File: src/rtl/mem2_wr_pkg.sv
// Shared types and default sizing for the memory2 write-side controller.
// Used by mem2_level_ctr and mem2_burst_writer.
package mem2_wr_pkg;

  localparam int DEF_DATA_WIDTH = 32;
  localparam int DEF_LOC        = 64;
  localparam int DEF_ADD_WIDTH  = 6;
  localparam int DEF_BURST      = 8;

  typedef enum logic [1:0] {
    S_IDLE,
    S_BURST,
    S_DONE
  } wr_state_e;

endpackage

File: src/rtl/mem2_level_ctr.sv
// Saturating up/down occupancy counter for memory2.
// Raises underflow/overflow strobes for the optional error checker.
module mem2_level_ctr
  import mem2_wr_pkg::*;
#(
  parameter int LOC = DEF_LOC,
  parameter int AW  = DEF_ADD_WIDTH
) (
  input  logic        rclk,
  input  logic        rst,
  input  logic        inc,
  input  logic        dec,
  output logic [AW:0] level,
  output logic        full,
  output logic        empty,
  output logic        udf,
  output logic        ovf
);

  localparam logic [AW:0] LOC_V = (AW+1)'(LOC);
  localparam logic [AW:0] ONE   = (AW+1)'(1);

  assign full  = (level == LOC_V);
  assign empty = (level == '0);
  assign udf   = dec && empty;
  assign ovf   = inc && full;

  // inc and dec together cancel out
  always_ff @(posedge rclk or negedge rst) begin
    if (!rst) begin
      level <= '0;
    end else if (inc && !dec && !full) begin
      level <= level + ONE;
    end else if (dec && !inc && !empty) begin
      level <= level - ONE;
    end
  end

endmodule

File: src/rtl/mem2_burst_writer.sv
// Burst write controller feeding memory2; reserves BURST slots per burst.
// Define MEM2_WR_OVF_CHK_EN to enable the sticky underflow/overflow err flag.
module mem2_burst_writer
  import mem2_wr_pkg::*;
#(
  parameter int DATA_WIDTH = DEF_DATA_WIDTH,
  parameter int LOC        = DEF_LOC,
  parameter int ADD_WIDTH  = DEF_ADD_WIDTH,
  parameter int BURST      = DEF_BURST
) (
  input  logic                  rclk,
  input  logic                  rst,
  input  logic                  s_valid,
  input  logic [DATA_WIDTH-1:0] s_data,
  output logic                  s_ready,
  input  logic                  ren_mon,
  output logic                  wen,
  output logic [DATA_WIDTH-1:0] din,
  output logic [ADD_WIDTH:0]    level,
  output logic                  full,
  output logic                  empty,
  output logic                  burst_done,
  output logic                  err
);

  localparam int BW = (BURST > 1) ? $clog2(BURST) : 1;
  localparam logic [BW-1:0] LAST = BW'(BURST - 1);
  localparam logic [BW-1:0] BONE = BW'(1);
  localparam logic [ADD_WIDTH:0] LOC_V = (ADD_WIDTH+1)'(LOC);
  localparam logic [ADD_WIDTH:0] BST_V = (ADD_WIDTH+1)'(BURST);

  wr_state_e     state, state_n;
  logic [BW-1:0] beat, beat_n;
  logic          acc;
  logic          admit;
  logic          udf;
  logic          ovf;

  assign acc   = s_valid && s_ready;
  // level never exceeds LOC, so the subtraction cannot wrap
  assign admit = (LOC_V - level) >= BST_V;

  always_ff @(posedge rclk or negedge rst) begin
    if (!rst) begin
      state <= S_IDLE;
      beat  <= '0;
    end else begin
      state <= state_n;
      beat  <= beat_n;
    end
  end

  always_comb begin
    state_n    = state;
    beat_n     = beat;
    s_ready    = 1'b0;
    burst_done = 1'b0;
    unique case (state)
      S_IDLE: begin
        if (s_valid && admit) state_n = S_BURST;
      end
      S_BURST: begin
        s_ready = 1'b1;
        if (acc) begin
          if (beat == LAST) begin
            beat_n  = '0;
            state_n = S_DONE;
          end else begin
            beat_n = beat + BONE;
          end
        end
      end
      S_DONE: begin
        burst_done = 1'b1;
        state_n    = S_IDLE;
      end
      default: state_n = S_IDLE;
    endcase
  end

  always_ff @(posedge rclk or negedge rst) begin
    if (!rst) begin
      wen <= 1'b0;
      din <= '0;
    end else begin
      wen <= acc;
      if (acc) din <= s_data;
    end
  end

  mem2_level_ctr #(
    .LOC (LOC),
    .AW  (ADD_WIDTH)
  ) u_lvl (
    .rclk  (rclk),
    .rst   (rst),
    .inc   (acc),
    .dec   (ren_mon),
    .level (level),
    .full  (full),
    .empty (empty),
    .udf   (udf),
    .ovf   (ovf)
  );

`ifdef MEM2_WR_OVF_CHK_EN
  always_ff @(posedge rclk or negedge rst) begin
    if (!rst) begin
      err <= 1'b0;
    end else if (udf || ovf) begin
      err <= 1'b1;
    end
  end
`else
  logic unused_chk;
  assign unused_chk = udf ^ ovf;
  assign err        = 1'b0;
`endif

endmodule

File: config.mk
export PLATFORM = ihp-sg13g2
export DESIGN_NAME = mem2_burst_writer
export DESIGN_NICKNAME = d
export VERILOG_FILES = /design/src/rtl/mem2_wr_pkg.sv /design/src/rtl/mem2_level_ctr.sv /design/src/rtl/mem2_burst_writer.sv
export SDC_FILE = /design/constraint.sdc
export NUM_CORES = 1
export LEC_CHECK = 0
export BUFFER_PORTS_ARGS = -buffer_cell sg13g2_buf_2
export CORE_MARGIN = 20
export CORE_UTILIZATION = 50
export CTS_CLUSTER_SIZE = 7
export DETAILED_ROUTE_END_ITERATION = 10
export MAX_ROUTING_LAYER = Metal4
export PLACE_DENSITY = 0.84
export SLEW_MARGIN = 20
export SYNTH_ARGS = -nofsm -noshare
export SYNTH_HDL_FRONTEND = slang
export SYNTH_HIERARCHICAL = 1
export SYNTH_SLANG_ARGS = --single-unit
File: constraint.sdc
create_clock -name rclk -period 1.5 [get_ports rclk]
set_input_delay 0.075 -clock rclk [delete_from_list [all_inputs] [get_ports rclk]]
set_output_delay 0.075 -clock rclk [all_outputs]
set_load 0.02 [all_outputs]
* Word level (Yosys, flattened, before mapping)
Index checks and enable logic that the tools add are counted.
** Operators by class
- Reduce and logical (&&, ||, !) cells :: 15
- $add $sub $neg :: 4
- Equality and inequality tests :: 7
- Mux-type cells :: 9
- Magnitude comparators :: 1
** Operators by type and width (count)
- $mux W7 :: 2
- $add A7 B1 Y7 const B :: 1
- $eq A7 B7 Y1 const B :: 1
- $ge A7 B4 Y1 const B :: 1
- $logic_not A7 Y1 :: 1
- $sub A7 B1 Y7 const B :: 1
- $sub A7 B7 Y7 const A :: 1
- $logic_and A1 B1 Y1 :: 6
- $mux W2 :: 3
- $ne A2 B2 Y1 const B :: 3
- $logic_not A1 Y1 :: 4
- $pmux W2 S2 :: 1
- $add A3 B1 Y3 const B :: 1
- $eq A3 B3 Y1 const B :: 1
- $mux W3 :: 1
- $reduce_and A3 Y1 :: 1
- $eq A2 B1 Y1 const B :: 1
- $eq A2 B2 Y1 const B :: 1
- $logic_not A2 Y1 :: 1
- $mux W1 :: 2
- $reduce_and A2 Y1 :: 1
- $reduce_bool A2 Y1 :: 1
** Word-level totals
- Input port bits :: 36
- Register bits :: 45
- Output and inout port bits :: 45

* Depth between registers and ports, before layout
Gate-level depths: netlist of the first run.
- Word-level depth :: 8
- Gate-level depth with buffers :: 9
- Mapped depth without buffers :: 8

* By module
Netlist of the first run, hierarchy kept.
** Modules (own cells, without submodules)
- mem2_burst_writer :: times used 1, cells an instance 95, area each 2756.1 um2, sequential area each 1861.6 um2
- mem2_level_ctr :: times used 1, cells an instance 68, area each 983.3 um2, sequential area each 342.9 um2

* Worst setup path before layout of the first run
No wires, ideal clock.
- Path kind :: register to register
- Start point :: reg state[0]
- End point :: reg u_lvl.level[5]
- Data required time :: 1.374 ns
- Setup slack :: 0.100 ns
- Arrival time :: 1.274 ns
- Stages on the path, launching flop included :: 10
- Library setup time :: 0.126 ns
- Cells stage by stage :: dfrbpq_1 nor2b_2 nand2_2 inv_8 buf_8 nor2b_1 and4_2 nand3_1 o21ai_1 xor2_1
** On the way
- Word-level cells in the longest chain between the ends :: 7
** RTL lines
- from (decl) :: RTL line mem2_burst_writer.sv:32 : wr_state_e state, state_n;
- from (signal assigned) :: RTL line mem2_burst_writer.sv:48 : state <= state_n;
- $eq A2 B1 Y1 (*) :: RTL line mem2_burst_writer.sv:58 : unique case (state)
- $mux W1 (*) :: RTL line mem2_burst_writer.sv:58
- via s_ready :: RTL line mem2_burst_writer.sv:15 : output logic s_ready,
- $logic_and A1 B1 Y1 (*) :: RTL line mem2_burst_writer.sv:39 : assign acc = s_valid && s_ready;
- via acc :: RTL line mem2_burst_writer.sv:34 : logic acc;
- $logic_not A1 Y1 :: RTL line mem2_level_ctr.sv:34 : end else if (dec && !inc && !empty) begin
- $logic_and A1 B1 Y1 (2 in series) :: RTL line mem2_level_ctr.sv:34
- $reduce_bool A2 Y1 (no source line)
- to (signal assigned) :: RTL line mem2_level_ctr.sv:33 : level <= level + ONE;
- to (signal assigned) :: RTL line mem2_level_ctr.sv:35 : level <= level - ONE;
- to (decl) :: RTL line mem2_level_ctr.sv:13 : output logic [AW:0] level,
The timed path passes the listed nets; every way through them passes the cells marked *.
A chain may end at the register's enable or synchronous reset.

* Worst setup path in the final report of the first run
- Start point :: reg state[0]
- End point :: reg u_lvl.level[5]
** On the way
- Word-level cells in the longest chain between the ends :: 7
** RTL lines (RTL line)
- $eq A2 B1 Y1 (*) :: mem2_burst_writer.sv:58
- $mux W1 (*) :: mem2_burst_writer.sv:58
- $logic_and A1 B1 Y1 (*) :: mem2_burst_writer.sv:39
- $logic_not A1 Y1 :: mem2_level_ctr.sv:34
- $logic_and A1 B1 Y1 (2 in series) :: mem2_level_ctr.sv:34
- $reduce_bool A2 Y1 (no source line)
Mark *: on every way between the ends. The rest lies on a longest branch, timed or not.

==> results by group, run 1 <==
Drt
  • Total Wirelength: 7330 um
  • Via count: 1484
  • DRT iter0 DRCs: 41
  • Final ANT Viol Nets: 0
  • DRC: 0
  • Routed vias/inst: 5.64
  • 1st-pass router iterations: 4
  • Avg WL per Cell: 27.9 um

Global route
  • Total grt overflow: 0
  • Largest net degree at the start of global routing: 9
  • Global-route wire length before repair: 11200 um
  • Metal4 Use GR: 0%
  • Gr busiest metal: Metal2
  • Initial antenna violation count: 0
  • Metal2 Resource Use GR: 16.8%
  • Vias in the first global route: 1627
  • Tot GR Track Use: 9.09%
  • Routing usage on Metal3: 10.1%

Placement
  • Placed inst area: 4450 um^2
  • Hpwl dp: 6010 um
  • Number of I/O port buffers: 79
  • Placer congestion estimate: 0.705

Timing
  • Headroom to the max-slew limit: 88.5%
  • Final hold viol count: 0
  • Final setup fails: 0
  • Pins Over Slew Limit: 0
  • Clk_skew: 0.00236 ns
  • Tightest Pin Transition: 0.288 ns
  • Final worst-path cycle share: 91.2%
  • Min cycle time layout: 1.37 ns
  • Unrepaired setup endpoints after global routing: no
  • Hold WS: 0.0361 ns
  • Max-fanout violation count: 0
  • Max Clk Rate: 0.731 GHz
  • Setup_tns: 0 ns

Cells and area
  • Post-layout nets: 298
  • Share of cells above drive strength 1: 38.8%
  • Fin area: 4590 um^2
  • # diodes: 0
  • Area Overhead vs Synth: 23.4%

Clock tree
  • Worst-skew pair later-pin latency: 0.22 ns
  • Htree depth: 3
  • Clock transition at the registers of the reported paths: 0.04 ns
  • Post-CTS Setup Repair Bufs: 0
  • Clock buffer depth: 2
  • Post-cts resize count: 0
  • CTS root buf: buf_4
  • TritonCTS Buffers: 9
  • CTS tree: built
  • Hold-fix buffers, CTS: 0
  • TritonCTS Sinks: 45

Critical path
  • Slowest cell delay on critical path: 0.24 ns
  • Worst path top cell family by delay: simple AND/OR/NAND/NOR gates
  • Max stage delay cell, worst path: and4_2
  • Critical path capture point type: flip-flop
  • Worst-path fanout max: 8
  • Critical path required time: 1.60 ns
  • Crit Path Category: flip-flop to flip-flop
  • WP buf/inv: 1
  • CP arrival: 1.47 ns
  • R2r setup slk: 0.13 ns
  • Critical path, cell by cell: nor2b_2 -> nand2_2 -> inv_8 -> nor2b_1 -> and4_2 -> nand3_1 -> o21ai_1 -> xor2_1
  • Startpoint types: flip-flop

Die
  • Initial Util: 52.1%
  • Number of core rows: 22
  • DIE AREA: 15900 um^2
  • Die Y: 126 um
  • # Taps: 0
  • IO Pins: 81
  • Chip width: 126 um
  • Core box area: 7150 um^2

Power and ir drop
  • Leak Pwr: 0.190 uW
  • Maximum vdd drop: 4.16 mV
  • Pwr dens: 1010 nW/um^2

Job
  • # Max-Cap Violations: 0

Logic synthesis
  • Cells after synthesis: 161
  • Mapped cell area: 3720 um^2
  • Yosys warns: 4
  • Syn nets: 197
  • Avg Inst Size Synth: 23.1 um^2

Hold path
  • Hold/Removal Path Class: primary input to flip-flop

Status
  • Status: finished clean
## report_power, final
group | switching [uW] | total [uW] | internal [uW]
clock network | 249 | 476 | 226
logic | 813 | 1560 | 743
registers | 224 | 2590 | 2370
total | 1290 | 4620 | 3340
## registers in the layout, summed over array words and instances (netlist names)
signal / count
din: 32
wen: 1
u_lvl/level: 7
beat: 3
state: 2
## area by class of cell
class,instances,area (um^2)
Sequential cell,45,2200
Clock inverter,3,16.3
Clock buffer,9,131
Fill cell,353,2550
Multi-Input combinational cell,100,1330
Inverter,8,58.1
Timing Repair Buffer,97,847
Tie cell,1,7.26
## metrics by stage
step                      setup WS (ns)  instances  utilization [%]  total power, uW
final                             0.132        263             64.3             4620
after global routing             0.0566        263             64.3             4840
after CTS                         0.149        263             64.3             4660
after detailed placement          0.165        251             62.2             4180
after global placement            0.249        251             62.2             4140
after floorplan                   0.100        161                -             3610
## final timing paths
check | startpoint | end | cells after the start
max in group asynchronous | rst | din[20] | 3
setup reg to reg | state[0] | u_lvl/level[5] | 8
setup / recovery | state[0] | u_lvl/level[5] | 8
hold / removal | ren_mon | u_lvl/level[6] | 2
min in group asynchronous | rst | beat[2] | 1
hold reg to reg | beat[2] | beat[2] | 1
## placed cells by master (no fill, tap or decap), drive strengths merged
cell type,n
nand3b,3
nand2b,1
xnor2,4
nor4,3
mux2,34
buf,106
nor2,4
and4,2
inv,11
nand2,8
tielo,1
a21oi,5
nor3,2
dfrbpq,45
a22oi,2
or4,1
nand3,9
or3,2
o21ai,7
or2,2
xor2,4
a21o,2
a221oi,1
nor2b,3
and3,1
## layer usage
metal / routed length [um] / up-vias
Metal1: - / 804
Metal2: 3850 / 658
Metal3: 3370 / 22
Metal4: 111 / 0
Metal5: 0 / -
Note: power is estimated with default switching activity, not from simulation.
==> run 2: changes to the inputs <==
CAP_MARGIN = 10   (was default)
CTS_BUF_LIST = sg13g2_buf_8   (was default)
==> results by group, run 2 (same netlist as run 1, synthesis figures left out) <==
Critical path
  • R2R depth: 8
  • R2r setup slk: 0.12 ns
  • Critical path required time: 1.55 ns
  • Crit Path Category: flip-flop to flip-flop
  • Worst-path fanout max: 8
  • Worst path top cell family by delay: simple AND/OR/NAND/NOR gates
  • Critical path capture point type: flip-flop
  • Startpoint types: flip-flop
  • WP buf/inv: 1
  • Max stage delay cell, worst path: and4_2
  • CP arrival: 1.42 ns
  • Critical path, cell by cell: nor2b_2 -> nand2_2 -> inv_8 -> nor2b_1 -> and4_2 -> nand3_1 -> o21ai_1 -> xor2_1
  • Reg2reg end: u_lvl/level[5]
  • Crit Reg-Reg Startpoint: state[0]
  • Slowest cell delay on critical path: 0.24 ns

Clock tree
  • CTS tree: built
  • TritonCTS Sinks: 45
  • Htree depth: 3
  • CTS root buf: buf_8
  • TritonCTS Buffers: 9
  • Clock transition at the registers of the reported paths: 0.03 ns
  • Hold-fix buffers, CTS: 0
  • Clock buffer depth: 2
  • Post-cts resize count: 0
  • Post-CTS Setup Repair Bufs: 0
  • Worst-skew pair later-pin latency: 0.17 ns

Timing
  • Final worst-path cycle share: 91.9%
  • Headroom to the max-slew limit: 88.8%
  • Clk_skew: 0.00145 ns
  • Smallest setup slack after layout: 0.122 ns
  • Tightest Pin Transition: 0.280 ns
  • Unrepaired setup endpoints after global routing: no
  • Max Clk Rate: 0.726 GHz
  • Min cycle time layout: 1.38 ns
  • Pins Over Slew Limit: 0
  • Final setup fails: 0
  • Max-fanout violation count: 0
  • Final hold viol count: 0
  • Setup_tns: 0 ns
  • Hold WS: 0.0879 ns

Global route
  • Vias in the first global route: 1630
  • Initial antenna violation count: 0
  • Total grt overflow: 0
  • Largest net degree at the start of global routing: 9
  • Global-route wire length before repair: 11300 um
  • Tot GR Track Use: 9.22%

Die
  • Initial Util: 52.1%
  • Chip width: 126 um
  • Number of core rows: 22
  • IO Pins: 81
  • # Taps: 0
  • Core box area: 7150 um^2
  • DIE AREA: 15900 um^2
  • Die Y: 126 um

Placement
  • DP Worst Slack: 0.165 ns
  • Hpwl dp: 6010 um
  • Placer congestion estimate: 0.705
  • Number of I/O port buffers: 79
  • Placed inst area: 4450 um^2

Cells and area
  • Max FFs per register: 32
  • Area Overhead vs Synth: 25.6%
  • Fillers: 344
  • Fin area: 4680 um^2
  • Commonest non-fill, non-tap cells in the layout: buf_2 (79), dfrbpq_1 (45), mux2_1 (30)
  • Share of cells above drive strength 1: 38.8%
  • # diodes: 0
  • Post-layout nets: 298
  • Top reg by flops: din
  • Biggest regs: din: 32 flops, u_lvl/level: 7 flops, beat: 3 flops
  • Most common cell after layout, fill and taps aside: buf_2

Hold path
  • Worst Hold Depth: 2
  • Hold path start: ren_mon
  • Hold endpoint: u_lvl/level[6]
  • Hold/Removal Path Class: primary input to flip-flop

Status
  • Status: finished clean

Power and ir drop
  • Leak Pwr: 0.188 uW
  • Maximum vdd drop: 5.52 mV
  • Total Power: 4890 uW
  • Pwr dens: 1050 nW/um^2

Job
  • # Max-Cap Violations: 0

Drt
  • 1st-pass router iterations: 4
  • Total Wirelength: 7470 um
  • Routed vias/inst: 5.66
  • DRT iter0 DRCs: 54
  • Final ANT Viol Nets: 0
  • Avg WL per Cell: 28.4 um
  • Via count: 1488
  • DRC: 0
run 2: worst max-delay path by stage:
| stage | end | start | cells past startpoint |
|---|---|---|---|
| 6_report | u_lvl/level[5] | state[0] | 8 |
| 2_1_floorplan | u_lvl/level[5] | state[0] | 9 |
| 3_5_place_dp | u_lvl/level[5] | state[0] | 8 |
| 3_3_place_gp | u_lvl/level[5] | state[0] | 8 |
| 4_1_cts | u_lvl/level[4] | state[0] | 8 |
| 5_1_grt | u_lvl/level[5] | state[0] | 8 |
run 2: area by class of cell:
cell class	count	area, um^2	area share, %
clock buffer	9	212	4.54
clock inverter	3	16.3	0.349
timing repair buffer	97	847	18.1
tie	1	7.26	0.155
sequential	45	2200	47.1
multi-input combinational	100	1330	28.4
inverter	8	58.1	1.24
run 2: layer usage:
layer	share of wire [%]	vias up	track usage [%]	wire [um]
Metal2	54	677	17.2	4030
Metal5	0	-	-	0
Metal3	45	8	10.1	3380
Metal1	-	803	-	-
Metal4	0.84	0	0	63
run 2: worst register-to-register path: cells and delay by family (launching register included):
family                    cells  stage delay [ns]
buffers and inverters         1             0.05
and+or+nand+nor               5             0.81
DFF                           1             0.20
AOI/OAI and AO/OA             1             0.08
xor gates and xnor gates      1             0.12
run 2: where the power goes:
part | internal, uW | switching (uW)
Clock | 446 | 290
Sequential | 2370 | 223
Combinational | 743 | 817
Total | 3560 | 1330
run 2: per-stage QoR:
stage | util, % | cells
2_1_floorplan | - | 161
3_3_place_gp | 62.2 | 251
3_5_place_dp | 62.2 | 251
4_1_cts | 65.4 | 263
5_1_grt | 65.4 | 263
6_report | 65.4 | 263
